<file path="src/rtl/bus_arbiter4_if.sv">
// Request/grant bundle between the four requesters and bus_arbiter4.
// "master" is the requester side; "slave" is the arbiter side.
interface bus_arbiter4_if;
  logic [3:0] req;
  logic [3:0] gnt;
  logic [1:0] sel;
  logic       busy;
  logic       timeout;

  modport master (
    output req,
    input  gnt,
    input  sel,
    input  busy,
    input  timeout
  );

  modport slave (
    input  req,
    output gnt,
    output sel,
    output busy,
    output timeout
  );
endinterface

</file>
<file path="src/rtl/bus_arbiter4.sv">
// Four-requester round-robin arbiter driving the registered 4:1 mux select.
// Optional grant-hold timeout is compiled in with BUS_ARBITER4_TIMEOUT_EN.
module bus_arbiter4 #(
  parameter int MAX_HOLD = 16
) (
  input  logic            clk,
  input  logic            rstn,
  bus_arbiter4_if.slave   bus
);

  typedef enum logic [0:0] {
    ST_IDLE  = 1'b0,
    ST_GRANT = 1'b1
  } state_e;

  if ((MAX_HOLD < 32'sd2) || (MAX_HOLD > 32'sd256)) begin : g_bad_max_hold
    $error("bus_arbiter4: MAX_HOLD must be within 2..256");
  end

  // First requester found scanning ptr, ptr+1, ... modulo 4.
  function automatic logic [1:0] rr_pick(input logic [3:0] req, input logic [1:0] ptr);
    logic [1:0] pick;
    logic [1:0] idx;
    pick = ptr;
    for (int i = 3; i >= 0; i--) begin
      idx = ptr + i[1:0];
      if (req[idx]) begin
        pick = idx;
      end else begin
        pick = pick;
      end
    end
    return pick;
  endfunction

  state_e     state_q, state_d;
  logic [3:0] gnt_q,   gnt_d;
  logic [1:0] sel_q,   sel_d;
  logic [1:0] ptr_q,   ptr_d;
  logic [1:0] win_s;

  assign win_s = rr_pick(bus.req, ptr_q);

`ifdef BUS_ARBITER4_TIMEOUT_EN
  localparam int CNT_W = $clog2(MAX_HOLD);

  logic [CNT_W-1:0] cnt_q, cnt_d;
  logic             timeout_q, timeout_d;
  logic             hold_max_s;

  assign hold_max_s = (cnt_q == CNT_W'(MAX_HOLD - 1));
`endif

  // Next-state, grant, select and pointer decisions.
  always_comb begin
    state_d = state_q;
    gnt_d   = gnt_q;
    sel_d   = sel_q;
    ptr_d   = ptr_q;
`ifdef BUS_ARBITER4_TIMEOUT_EN
    cnt_d     = cnt_q;
    timeout_d = 1'b0;
`endif
    case (state_q)
      ST_IDLE: begin
        if (|bus.req) begin
          state_d = ST_GRANT;
          gnt_d   = 4'b0001 << win_s;
          sel_d   = win_s;
          ptr_d   = win_s + 2'd1;
`ifdef BUS_ARBITER4_TIMEOUT_EN
          cnt_d   = '0;
`endif
        end else begin
          state_d = ST_IDLE;
          gnt_d   = 4'b0000;
        end
      end
      ST_GRANT: begin
        // Only the owner's request matters here; others wait for the turnaround cycle.
        if (!bus.req[sel_q]) begin
          state_d = ST_IDLE;
          gnt_d   = 4'b0000;
`ifdef BUS_ARBITER4_TIMEOUT_EN
        end else if (hold_max_s) begin
          state_d   = ST_IDLE;
          gnt_d     = 4'b0000;
          timeout_d = 1'b1;
        end else begin
          state_d = ST_GRANT;
          cnt_d   = cnt_q + CNT_W'(1);
        end
`else
        end else begin
          state_d = ST_GRANT;
        end
`endif
      end
      default: begin
        state_d = ST_IDLE;
        gnt_d   = 4'b0000;
      end
    endcase
  end

  // Arbitration state registers.
  always_ff @(posedge clk or negedge rstn) begin
    if (!rstn) begin
      state_q <= ST_IDLE;
      gnt_q   <= 4'b0000;
      sel_q   <= 2'b00;
      ptr_q   <= 2'b00;
    end else begin
      state_q <= state_d;
      gnt_q   <= gnt_d;
      sel_q   <= sel_d;
      ptr_q   <= ptr_d;
    end
  end

`ifdef BUS_ARBITER4_TIMEOUT_EN
  // Hold counter and revocation pulse.
  always_ff @(posedge clk or negedge rstn) begin
    if (!rstn) begin
      cnt_q     <= '0;
      timeout_q <= 1'b0;
    end else begin
      cnt_q     <= cnt_d;
      timeout_q <= timeout_d;
    end
  end

  assign bus.timeout = timeout_q;
`else
  assign bus.timeout = 1'b0;
`endif

  assign bus.gnt  = gnt_q;
  assign bus.sel  = sel_q;
  assign bus.busy = |gnt_q;

endmodule

</file>
<file path="src/flat_wrapper.sv">
// flat-port wrapper written by rule: the top's interface ports become plain ports
module bus_arbiter4_flat 
#(
  parameter int MAX_HOLD = 16
)
  (clk, rstn, bus_req, bus_gnt, bus_sel, bus_busy, bus_timeout);
  bus_arbiter4_if bus_i ();
  input  logic clk;
  input  logic rstn;
  input wire logic [$bits(bus_i.req)-1:0] bus_req;
  output wire logic [$bits(bus_i.gnt)-1:0] bus_gnt;
  output wire logic [$bits(bus_i.sel)-1:0] bus_sel;
  output wire logic [$bits(bus_i.busy)-1:0] bus_busy;
  output wire logic [$bits(bus_i.timeout)-1:0] bus_timeout;
  assign bus_i.req = bus_req;
  assign bus_gnt = bus_i.gnt;
  assign bus_sel = bus_i.sel;
  assign bus_busy = bus_i.busy;
  assign bus_timeout = bus_i.timeout;
  bus_arbiter4 #(.MAX_HOLD(MAX_HOLD)) u_core (.clk(clk), .rstn(rstn), .bus(bus_i));
endmodule
</file>
<file path="config.mk">
export PLATFORM = ihp-sg13g2
export DESIGN_NAME = bus_arbiter4_flat
export DESIGN_NICKNAME = d
export VERILOG_FILES = /design/src/rtl/bus_arbiter4_if.sv /design/src/rtl/bus_arbiter4.sv /design/src/flat_wrapper.sv
export SDC_FILE = /design/constraint.sdc
export NUM_CORES = 1
export LEC_CHECK = 0
export ABC_AREA = 0
export BUFFER_PORTS_ARGS = -buffer_cell sg13g2_buf_2
export CAP_MARGIN = 20
export CORE_AREA = 18 18 81 84
export DETAILED_ROUTE_END_ITERATION = 12
export DIE_AREA = 0 0 99 102
export PLACE_DENSITY = 0.48
export SYNTH_ARGS = -nofsm -noshare
export SYNTH_HDL_FRONTEND = slang
export SYNTH_SLANG_ARGS = --single-unit
</file>
<file path="constraint.sdc">
create_clock -name clk -period 1.3 [get_ports clk]
set_input_delay 0.26 -clock clk [delete_from_list [all_inputs] [get_ports clk]]
set_output_delay 0.26 -clock clk [all_outputs]
set_load 0.005 [all_outputs]
</file>
==> run_summary.xml, run 1 <==
<?xml version="1.0" encoding="UTF-8"?>
<metrics>
  <group name="layout">
    <metric name="synthToLayoutAreaGrowth" unit="%">16.2</metric>
    <metric name="post_route_cells_drive_above_1_share" unit="">0.211</metric>
    <metric name="utilization_after_layout" unit="">0.267</metric>
    <metric name="finish.net_count" unit="">83</metric>
    <metric name="num_antenna_cells" unit="">0</metric>
  </group>
  <group name="timing">
    <metric name="number_of_max_fanout_violations_in_the_final_report" unit="">0</metric>
    <metric name="final-max-slew-violation-count" unit="">0</metric>
    <metric name="fin_skew" unit="ps">1.35</metric>
    <metric name="fin_ws" unit="ps">164</metric>
    <metric name="final_layout_setup_total_negative_slack" unit="ps">0</metric>
    <metric name="hold_viol" unit="">0</metric>
    <metric name="worst-slew-pin-transition" unit="ps">240</metric>
    <metric name="timing.final.setup_violations" unit="">0</metric>
    <metric name="setup_repair_after_global_routing_missed_its_margin" unit="">no</metric>
    <metric name="min_period" unit="ps">1140</metric>
    <metric name="maximum_clock_rate" unit="MHz">881</metric>
    <metric name="relSlewSlack" unit="">0.904</metric>
    <metric name="period_share" unit="">0.874</metric>
  </group>
  <group name="placed_design">
    <metric name="dp_hpwl" unit="µm">1450</metric>
    <metric name="routabilityCongestion" unit="">0.467</metric>
    <metric name="dpl_worst_slack" unit="ps">88.1</metric>
    <metric name="port-buffer-count" unit="">12</metric>
  </group>
  <group name="setup_path">
    <metric name="timing.critical_path.buf_inv" unit="">1</metric>
    <metric name="worst_path_dominant_cell_family" unit="">compound AO/OA/AOI/OAI gates</metric>
    <metric name="critical_path.cell_chain" unit="">nand2_1 -&gt; a21o_1 -&gt; a221oi_1 -&gt; buf_1 -&gt; nand2_1 -&gt; o21ai_1</metric>
    <metric name="worst_path_max_delay_cell" unit="">sg13g2_dfrbpq_1</metric>
    <metric name="worst_setup_path_end_kind" unit="">register</metric>
    <metric name="arrival" unit="ps">1160</metric>
    <metric name="max_stage_delay" unit="ps">260</metric>
    <metric name="path_class" unit="">reg2reg</metric>
    <metric name="worst_path_most_repeated_cell" unit="">sg13g2_nand2_1</metric>
    <metric name="critPathLaunchType" unit="">register</metric>
    <metric name="required" unit="ps">1330</metric>
    <metric name="worst-r2r-setup-slack" unit="ps">160</metric>
    <metric name="critical_path.max_fanout" unit="">8</metric>
  </group>
  <group name="yosys">
    <metric name="synth_fp_nets" unit="">65</metric>
    <metric name="syn-cell-area" unit="µm²">920</metric>
    <metric name="yosys_warnings" unit="">1</metric>
    <metric name="postSynthRegisterBits" unit="">9</metric>
    <metric name="synth.distinct_cells" unit="">21</metric>
    <metric name="synth-seq-area-share" unit="">0.479</metric>
    <metric name="syn_inst" unit="">59</metric>
    <metric name="syn_area_per_cell" unit="µm²">15.6</metric>
  </group>
  <group name="floorplan">
    <metric name="die-area" unit="µm²">10100</metric>
    <metric name="floorplan.initialDensity" unit="">0.229</metric>
    <metric name="design.portCount" unit="">14</metric>
    <metric name="floorplan.die.height" unit="µm">102</metric>
    <metric name="tapCellCount" unit="">0</metric>
    <metric name="die_w" unit="µm">99</metric>
    <metric name="placementRows" unit="">17</metric>
    <metric name="floorplan.core_area" unit="µm²">4010</metric>
  </group>
  <group name="clock_network">
    <metric name="clockRootBuffer" unit="">sg13g2_buf_2</metric>
    <metric name="cts.sink_count" unit="">9</metric>
    <metric name="post_cts_resized" unit="">0</metric>
    <metric name="clock_tree.htree_level_count" unit="">1</metric>
    <metric name="clk_pin_slew" unit="ps">50</metric>
    <metric name="clk-insertion-delay-late" unit="ps">150</metric>
    <metric name="numCtsBuffers" unit="">3</metric>
    <metric name="cts_buffer_depth" unit="">2</metric>
    <metric name="cts.repair_timing.setup_buffer_count" unit="">0</metric>
    <metric name="cts_tree" unit="">built</metric>
    <metric name="hold_buffers" unit="">0</metric>
  </group>
  <group name="global_routing">
    <metric name="grt_use_total" unit="">0.0259</metric>
    <metric name="first_pass_grt_wire_length" unit="µm">2760</metric>
    <metric name="antenna_violations_before_repair" unit="">0</metric>
    <metric name="first_global_vias" unit="">455</metric>
    <metric name="grt_max_degree" unit="">9</metric>
    <metric name="gr-total-overflow" unit="">0</metric>
  </group>
  <group name="route">
    <metric name="vias_per_cell" unit="">5.70</metric>
    <metric name="detail_route.wirelength.metal2" unit="µm">1120</metric>
    <metric name="ant_nets" unit="">0</metric>
    <metric name="routed-wl-metal3" unit="µm">649</metric>
    <metric name="detail_route.wl_per_cell" unit="µm">23.3</metric>
    <metric name="drcViolationCount" unit="">0</metric>
    <metric name="post_route_wl" unit="µm">1770</metric>
    <metric name="vias" unit="">433</metric>
    <metric name="detail_route.first_pass.iterations" unit="">3</metric>
    <metric name="drt_iter0_markers" unit="">13</metric>
    <metric name="dr_wl_metal4" unit="µm">0</metric>
  </group>
  <group name="power">
    <metric name="max-vdd-ir-drop" unit="mV">4.98</metric>
    <metric name="power.density" unit="nW/µm²">1050</metric>
    <metric name="leakagePower" unit="nW">185</metric>
  </group>
  <group name="min_path">
    <metric name="type_of_the_tightest_min_delay_check" unit="">in2async</metric>
  </group>
  <group name="run">
    <metric name="max-cap-violations" unit="">0</metric>
  </group>
  <group name="status">
    <metric name="status" unit="">finished clean</metric>
  </group>
</metrics>
-- cell families after synthesis --
group / synth area share
DFF: 0.479
muxes: 0.0414
other: 0.00789
AOI/OAI and AO/OA: 0.168
buffers and inverters: 0.0316
and+or+nand+nor: 0.272
-- stage by stage --
stage	area, µm²	hold slack (ps)	cells	power, mW
final	1070	298	76	1.12
after global routing	1070	286	76	1.20
after CTS	1070	293	76	1.14
after detailed placement	1040	295	72	1.03
after global placement	1040	286	72	1.03
after floorplan	920	278	59	0.861
-- Yosys cell counts (all sizes together) --
master  count  area [µm²]
nor4        1        10.9
a21oi       5        45.4
a22oi       1        10.8
buf         1        7.26
or4         1        14.5
nand2       7        50.8
o21ai       5        45.4
and2        2        18.1
a21o        3        38.1
nand2b      2        18.1
mux4        1        38.1
inv         4        21.8
and4        1        14.5
or2         4        38.1
tielo       1        7.26
nor3        3        27.2
a221oi      1        14.5
nor2b       4        36.3
dfrbpq      9         441
nor2        3        21.8
-- area by class of cell --
class / count / area, µm²
Tie cell: 1 / 7.26
Timing Repair Buffer: 14 / 123
Sequential cell: 9 / 441
Multi-Input combinational cell: 44 / 443
Inverter: 4 / 21.8
Fill cell: 292 / 2940
Clock buffer: 3 / 27.2
Clock inverter: 1 / 5.44
-- worst paths after layout --
kind                                               start                            end  cells past startpoint
min reg2reg                u_core.bus.gnt[3]$_DFFE_PN0P_  u_core.bus.gnt[3]$_DFFE_PN0P_                      2
max in group asynchronous                           rstn  u_core.bus.gnt[0]$_DFFE_PN0P_                      2
max                          u_core.ptr_q[1]$_DFFE_PN0P_  u_core.bus.gnt[1]$_DFFE_PN0P_                      6
max reg2reg                  u_core.ptr_q[1]$_DFFE_PN0P_  u_core.bus.gnt[1]$_DFFE_PN0P_                      6
min                                                 rstn  u_core.bus.gnt[2]$_DFFE_PN0P_                      1
min in group clk           u_core.bus.gnt[3]$_DFFE_PN0P_  u_core.bus.gnt[3]$_DFFE_PN0P_                      2
-- power breakdown --
group          switching [mW]  internal [mW]
logic                   0.177          0.212
registers              0.0711          0.557
clock network          0.0565         0.0480
-- routing by layer --
layer | global-route usage | vias to the layer above | share of wire
Metal5 | 0 | - | 0
Metal4 | 0 | 0 | 0
Metal3 | 0.0379 | 0 | 0.37
Metal2 | 0.0686 | 188 | 0.63
Metal1 | - | 245 | -
-- cell usage in the layout, fill, tap and decap left out, drive strengths merged --
cell / Yosys / layout
buf: 1 / 17
dfrbpq: 9 / 9
nand2: 7 / 7
inv: 4 / 5
o21ai: 5 / 5
a21oi: 5 / 5
nor2b: 4 / 4
or2: 4 / 4
nor2: 3 / 3
a21o: 3 / 3
nor3: 3 / 3
and2: 2 / 2
nand2b: 2 / 2
or4: 1 / 1
nor4: 1 / 1
mux4: 1 / 1
a221oi: 1 / 1
a22oi: 1 / 1
and4: 1 / 1
tielo: 1 / 1
-- flip-flops by register name, summed over array words and instances, names as in the netlist --
register and count:
u_core.bus.gnt 4, u_core.bus.sel 2, u_core.ptr_q 2, u_core.state_q 1
No activity file was read; power rests on OpenSTA's default activity.
==> run 2: changes to the inputs <==
- clock period: 1.3 -> 1.25 ns (I/O delays scaled with it)
==> run_summary.xml, run 2 (synthesis gave the netlist of run 1 again) <==
<?xml version="1.0" encoding="UTF-8"?>
<metrics>
  <group name="floorplan">
    <metric name="floorplan.core_area" unit="µm²">4010</metric>
    <metric name="floorplan.initialDensity" unit="">0.229</metric>
    <metric name="floorplan.die.height" unit="µm">102</metric>
    <metric name="placementRows" unit="">17</metric>
    <metric name="die-area" unit="µm²">10100</metric>
    <metric name="die_w" unit="µm">99</metric>
    <metric name="tapCellCount" unit="">0</metric>
    <metric name="design.portCount" unit="">14</metric>
  </group>
  <group name="route">
    <metric name="vias" unit="">459</metric>
    <metric name="ant_nets" unit="">0</metric>
    <metric name="vias_per_cell" unit="">5.88</metric>
    <metric name="drcViolationCount" unit="">0</metric>
    <metric name="post_route_wl" unit="µm">1730</metric>
    <metric name="detail_route.first_pass.iterations" unit="">4</metric>
    <metric name="detail_route.wl_per_cell" unit="µm">22.2</metric>
    <metric name="drt_iter0_markers" unit="">28</metric>
  </group>
  <group name="setup_path">
    <metric name="worst_setup_path_end_kind" unit="">register</metric>
    <metric name="crit_path_start" unit="">u_core.ptr_q[1]$_DFFE_PN0P_</metric>
    <metric name="arrival" unit="ps">1120</metric>
    <metric name="required" unit="ps">1290</metric>
    <metric name="critical_path.cell_chain" unit="">nand2_1 -&gt; a21o_1 -&gt; a221oi_1 -&gt; buf_2 -&gt; and4_1 -&gt; nor3_1</metric>
    <metric name="critical_path.max_fanout" unit="">8</metric>
    <metric name="worst_path_dominant_cell_family" unit="">simple AND/OR/NAND/NOR gates</metric>
    <metric name="worst_r2r_endpoint" unit="">u_core.ptr_q[1]$_DFFE_PN0P_</metric>
    <metric name="worst_path_max_delay_cell" unit="">sg13g2_dfrbpq_1</metric>
    <metric name="worst-path-stages" unit="">6</metric>
    <metric name="timing.reg2reg.worst_path_depth" unit="">6</metric>
    <metric name="max_stage_delay" unit="ps">260</metric>
    <metric name="regToRegStartpoint" unit="">u_core.ptr_q[1]$_DFFE_PN0P_</metric>
    <metric name="critPathLaunchType" unit="">register</metric>
    <metric name="worst-r2r-setup-slack" unit="ps">170</metric>
    <metric name="path_class" unit="">reg2reg</metric>
    <metric name="timing.critical_path.buf_inv" unit="">1</metric>
    <metric name="setup.worst_path.end" unit="">u_core.ptr_q[1]$_DFFE_PN0P_</metric>
  </group>
  <group name="layout">
    <metric name="synthToLayoutAreaGrowth" unit="%">17.9</metric>
    <metric name="layout.cells.most_common" unit="">sg13g2_buf_2</metric>
    <metric name="finish.net_count" unit="">85</metric>
    <metric name="fill_cells" unit="">290</metric>
    <metric name="post_route_cells_drive_above_1_share" unit="">0.218</metric>
    <metric name="largest_register_ff_count" unit="">4</metric>
    <metric name="multiInputGateArea" unit="µm²">443</metric>
    <metric name="mostFrequentLayoutCells" unit="">16 x sg13g2_buf_2, 9 x sg13g2_dfrbpq_1, 7 x sg13g2_nand2_1</metric>
    <metric name="num_antenna_cells" unit="">0</metric>
    <metric name="seq_area" unit="µm²">441</metric>
  </group>
  <group name="timing">
    <metric name="worst-slew-pin-transition" unit="ps">258</metric>
    <metric name="min_period" unit="ps">1080</metric>
    <metric name="number_of_max_fanout_violations_in_the_final_report" unit="">0</metric>
    <metric name="final_layout_setup_total_negative_slack" unit="ps">0</metric>
    <metric name="hold_viol" unit="">0</metric>
    <metric name="setup_repair_after_global_routing_missed_its_margin" unit="">no</metric>
    <metric name="period_share" unit="">0.862</metric>
    <metric name="timing.final.setup_violations" unit="">0</metric>
    <metric name="fin_skew" unit="ps">7.55</metric>
    <metric name="maximum_clock_rate" unit="MHz">929</metric>
    <metric name="final-max-slew-violation-count" unit="">0</metric>
    <metric name="relSlewSlack" unit="">0.897</metric>
  </group>
  <group name="power">
    <metric name="max-vdd-ir-drop" unit="mV">4.36</metric>
    <metric name="power.density" unit="nW/µm²">1090</metric>
    <metric name="leakagePower" unit="nW">185</metric>
    <metric name="power.total" unit="mW">1.18</metric>
  </group>
  <group name="status">
    <metric name="status" unit="">finished clean</metric>
  </group>
  <group name="clock_network">
    <metric name="cts_tree" unit="">built</metric>
    <metric name="numCtsBuffers" unit="">3</metric>
    <metric name="cts_buffer_depth" unit="">2</metric>
    <metric name="cts.repair_timing.setup_buffer_count" unit="">0</metric>
    <metric name="clk-insertion-delay-late" unit="ps">160</metric>
    <metric name="cts.sink_count" unit="">9</metric>
    <metric name="post_cts_resized" unit="">0</metric>
    <metric name="clockRootBuffer" unit="">sg13g2_buf_2</metric>
    <metric name="clock_tree.htree_level_count" unit="">1</metric>
    <metric name="hold_buffers" unit="">0</metric>
    <metric name="clk_pin_slew" unit="ps">50</metric>
  </group>
  <group name="run">
    <metric name="max-cap-violations" unit="">0</metric>
  </group>
  <group name="placed_design">
    <metric name="routabilityCongestion" unit="">0.468</metric>
    <metric name="port-buffer-count" unit="">12</metric>
    <metric name="dp_hpwl" unit="µm">1380</metric>
  </group>
  <group name="global_routing">
    <metric name="antenna_violations_before_repair" unit="">0</metric>
    <metric name="grt_max_degree" unit="">9</metric>
    <metric name="grt_use_total" unit="">0.0262</metric>
    <metric name="first_pass_grt_wire_length" unit="µm">2820</metric>
    <metric name="first_global_vias" unit="">479</metric>
    <metric name="gr-total-overflow" unit="">0</metric>
  </group>
  <group name="min_path">
    <metric name="type_of_the_tightest_min_delay_check" unit="">in2async</metric>
  </group>
</metrics>
[run 2: final cells by class]
type / count / area share
Timing Repair Buffer: 16 / 0.129
Clock buffer: 3 / 0.0251
Multi-Input combinational cell: 44 / 0.408
Tie cell: 1 / 0.00669
Inverter: 4 / 0.0201
Clock inverter: 1 / 0.00502
Sequential cell: 9 / 0.406
[run 2: layer usage]
metal   wire, µm  track usage
Metal2      1030       0.0691
Metal3       691       0.0386
Metal4         8            0
Metal5         0            0
[run 2: worst min-delay path by stage]
stage,from,to,cells after the start
final,rstn,u_core.bus.gnt[0]$_DFFE_PN0P_,1
after global placement,u_core.bus.gnt[3]$_DFFE_PN0P_,u_core.bus.gnt[3]$_DFFE_PN0P_,2
after global routing,rstn,u_core.bus.gnt[1]$_DFFE_PN0P_,1
after detailed placement,u_core.bus.gnt[3]$_DFFE_PN0P_,u_core.bus.gnt[3]$_DFFE_PN0P_,2
after floorplan,u_core.bus.gnt[1]$_DFFE_PN0P_,u_core.bus.gnt[1]$_DFFE_PN0P_,2
after CTS,rstn,u_core.bus.gnt[0]$_DFFE_PN0P_,1
[run 2: through the flow]
| stage | hold WS, ps | setup WS (ps) | instances | area (µm²) | utilization |
|---|---|---|---|---|---|
| after global routing | 298 | 67.0 | 78 | 1090 | 0.271 |
| after floorplan | 278 | 149 | 59 | 920 | - |
| after CTS | 299 | 170 | 78 | 1090 | 0.271 |
| final | 302 | 173 | 78 | 1090 | 0.271 |
| after detailed placement | 294 | 91.7 | 74 | 1050 | 0.262 |
| after global placement | 284 | 81.3 | 74 | 1050 | 0.262 |
[run 2: where the power goes]
group | total, mW | internal (mW) | switching [mW]
clock network | 0.111 | 0.0500 | 0.0611
registers | 0.658 | 0.580 | 0.0785
logic | 0.409 | 0.224 | 0.185
total | 1.18 | 0.854 | 0.324
==> run 3: changes to the inputs <==
- HOLD_SLACK_MARGIN: unset -> 0.15
- clock period: 1.25 -> 1 ns (I/O delays scaled with it)
==> run_summary.xml, run 3 (synthesis gave the netlist of run 1 again) <==
<?xml version="1.0" encoding="UTF-8"?>
<metrics>
  <group name="global_routing">
    <metric name="grt_max_degree" unit="">7</metric>
    <metric name="first_pass_grt_wire_length" unit="µm">3110</metric>
    <metric name="antenna_violations_before_repair" unit="">0</metric>
    <metric name="grt_use_total" unit="">0.0285</metric>
    <metric name="gr-total-overflow" unit="">0</metric>
    <metric name="first_global_vias" unit="">506</metric>
  </group>
  <group name="timing">
    <metric name="setup_repair_after_global_routing_missed_its_margin" unit="">yes</metric>
    <metric name="number_of_max_fanout_violations_in_the_final_report" unit="">0</metric>
    <metric name="final_layout_setup_total_negative_slack" unit="ps">0</metric>
    <metric name="worst-slew-pin-transition" unit="ps">229</metric>
    <metric name="maximum_clock_rate" unit="MHz">1040</metric>
    <metric name="timing.final.setup_violations" unit="">0</metric>
    <metric name="finalHoldWorstSlack" unit="ps">249</metric>
    <metric name="hold_viol" unit="">0</metric>
    <metric name="fin_skew" unit="ps">1.20</metric>
    <metric name="relSlewSlack" unit="">0.909</metric>
    <metric name="period_share" unit="">0.958</metric>
    <metric name="final-max-slew-violation-count" unit="">0</metric>
    <metric name="min_period" unit="ps">958</metric>
  </group>
  <group name="route">
    <metric name="drt_iter0_markers" unit="">28</metric>
    <metric name="dr_wl_metal4" unit="µm">0</metric>
    <metric name="detail_route.first_pass.iterations" unit="">4</metric>
    <metric name="detail_route.wirelength.metal2" unit="µm">1190</metric>
    <metric name="dr.max_layer_used" unit="">Metal3</metric>
    <metric name="drcViolationCount" unit="">0</metric>
    <metric name="detail_route.wl_per_cell" unit="µm">19.8</metric>
    <metric name="vias_per_cell" unit="">5.18</metric>
    <metric name="vias" unit="">482</metric>
    <metric name="ant_nets" unit="">0</metric>
    <metric name="routed-wl-metal3" unit="µm">654</metric>
    <metric name="post_route_wl" unit="µm">1840</metric>
  </group>
  <group name="setup_path">
    <metric name="worst_r2r_endpoint" unit="">u_core.bus.gnt[1]$_DFFE_PN0P_</metric>
    <metric name="path_class" unit="">reg2reg</metric>
    <metric name="timing.critical_path.buf_inv" unit="">1</metric>
    <metric name="worst_setup_path_end_kind" unit="">register</metric>
    <metric name="worst_path_most_repeated_cell" unit="">sg13g2_nand2_2</metric>
    <metric name="max_stage_delay" unit="ps">220</metric>
    <metric name="critical_path.max_fanout" unit="">5</metric>
    <metric name="regToRegStartpoint" unit="">u_core.ptr_q[1]$_DFFE_PN0P_</metric>
    <metric name="critical_path.cell_chain" unit="">nand2_2 -&gt; a21o_1 -&gt; a221oi_1 -&gt; buf_2 -&gt; nand2_2 -&gt; o21ai_1</metric>
    <metric name="timing.reg2reg.worst_path_depth" unit="">6</metric>
    <metric name="required" unit="ps">1030</metric>
    <metric name="worst_path_dominant_cell_family" unit="">compound AO/OA/AOI/OAI gates</metric>
    <metric name="worst-r2r-setup-slack" unit="ps">40</metric>
    <metric name="critPathLaunchType" unit="">register</metric>
    <metric name="worst-path-stages" unit="">6</metric>
    <metric name="worst_path_max_delay_cell" unit="">sg13g2_dfrbpq_2</metric>
    <metric name="arrival" unit="ps">990</metric>
  </group>
  <group name="clock_network">
    <metric name="cts_buffer_depth" unit="">2</metric>
    <metric name="numCtsBuffers" unit="">3</metric>
    <metric name="clk_pin_slew" unit="ps">50</metric>
    <metric name="cts.sink_count" unit="">9</metric>
    <metric name="cts_tree" unit="">built</metric>
    <metric name="clk-insertion-delay-late" unit="ps">150</metric>
    <metric name="clock_tree.htree_level_count" unit="">1</metric>
    <metric name="clockRootBuffer" unit="">sg13g2_buf_2</metric>
  </group>
  <group name="floorplan">
    <metric name="floorplan.initialDensity" unit="">0.229</metric>
    <metric name="die-area" unit="µm²">10100</metric>
    <metric name="placementRows" unit="">17</metric>
    <metric name="floorplan.die.height" unit="µm">102</metric>
    <metric name="design.portCount" unit="">14</metric>
    <metric name="floorplan.core_area" unit="µm²">4010</metric>
    <metric name="tapCellCount" unit="">0</metric>
    <metric name="die_w" unit="µm">99</metric>
  </group>
  <group name="run">
    <metric name="max-cap-violations" unit="">0</metric>
  </group>
  <group name="power">
    <metric name="power.density" unit="nW/µm²">1290</metric>
    <metric name="max-vdd-ir-drop" unit="mV">6.36</metric>
    <metric name="power.total" unit="mW">1.56</metric>
    <metric name="leakagePower" unit="nW">174</metric>
  </group>
  <group name="layout">
    <metric name="mostFrequentLayoutCells" unit="">17 x sg13g2_buf_2, 17 x sg13g2_buf_1, 8 x sg13g2_dfrbpq_1</metric>
    <metric name="post_route_cells_drive_above_1_share" unit="">0.237</metric>
    <metric name="finish.net_count" unit="">100</metric>
    <metric name="fin_area" unit="µm²">1210</metric>
    <metric name="largest_register_ff_count" unit="">4</metric>
    <metric name="num_antenna_cells" unit="">0</metric>
    <metric name="fill_cells" unit="">298</metric>
    <metric name="synthToLayoutAreaGrowth" unit="%">31.2</metric>
  </group>
  <group name="placed_design">
    <metric name="routabilityCongestion" unit="">0.458</metric>
    <metric name="placed_cell_area" unit="µm²">1160</metric>
    <metric name="dp_hpwl" unit="µm">1530</metric>
    <metric name="port-buffer-count" unit="">12</metric>
  </group>
  <group name="min_path">
    <metric name="type_of_the_tightest_min_delay_check" unit="">in2async</metric>
  </group>
  <group name="status">
    <metric name="status" unit="">finished clean</metric>
  </group>
</metrics>
==> run 3: routing by layer <==
| metal | GRT usage | vias to the layer above |
|---|---|---|
| Metal5 | 0 | - |
| Metal4 | 0 | 0 |
| Metal3 | 0.0401 | 0 |
| Metal2 | 0.0776 | 204 |
| Metal1 | - | 278 |
==> run 3: worst max-delay path by stage <==
stage                     slack (ps)                   startpoint                            end
after global routing             -40  u_core.ptr_q[1]$_DFFE_PN0P_  u_core.bus.sel[0]$_DFFE_PN0P_
after CTS                          7  u_core.ptr_q[1]$_DFFE_PN0P_  u_core.bus.sel[0]$_DFFE_PN0P_
after floorplan                  -40                   bus_req[0]    u_core.ptr_q[1]$_DFFE_PN0P_
after detailed placement         -80                   bus_req[2]  u_core.bus.gnt[1]$_DFFE_PN0P_
after global placement           -70                   bus_req[0]  u_core.bus.gnt[1]$_DFFE_PN0P_
final                             40  u_core.ptr_q[1]$_DFFE_PN0P_  u_core.bus.gnt[1]$_DFFE_PN0P_
==> run 3: cell type report <==
| class | count | area (µm²) | share of cell area |
|---|---|---|---|
| flip-flops and latches | 9 | 443 | 0.367 |
| repair buffers | 31 | 250 | 0.208 |
| multi-input cells | 44 | 450 | 0.373 |
| tie cells | 1 | 7.26 | 0.00602 |
| clock inverters | 1 | 5.44 | 0.00451 |
| clock buffers | 3 | 27.2 | 0.0226 |
| inverters | 4 | 23.6 | 0.0195 |
==> run 3: report_power, final <==
part,total [mW],internal (mW),switching (mW)
logic,0.603,0.337,0.266
registers,0.815,0.728,0.0862
clock network,0.137,0.0625,0.0747
total,1.56,1.13,0.427
==> run 3: what timing repair did <==
item | in CTS | in global routing
hold buffers | 0 | 0
gates resized for setup | 0 | 3
endpoints found under the setup margin | 3 | 7
cloned | 0 | 0
pin swaps | 1 | 5
setup buffers | 1 | 0
==> run 3: worst reg2reg max path, stage by stage (launching register included) <==
cell	delay, ps
sg13g2_dfrbpq_2	220
sg13g2_nand2_2	40
sg13g2_a21o_1	110
sg13g2_a221oi_1	170
sg13g2_buf_2	150
sg13g2_nand2_2	50
sg13g2_o21ai_1	90
==> run 3: stage by stage <==
step	setup WS [ps]	util	std cells
final	42.0	0.301	93
after global routing	-44.9	0.301	93
after global placement	-66.5	0.289	88
after floorplan	-35.7	-	59
after CTS	7.50	0.299	93
after detailed placement	-84.4	0.289	88
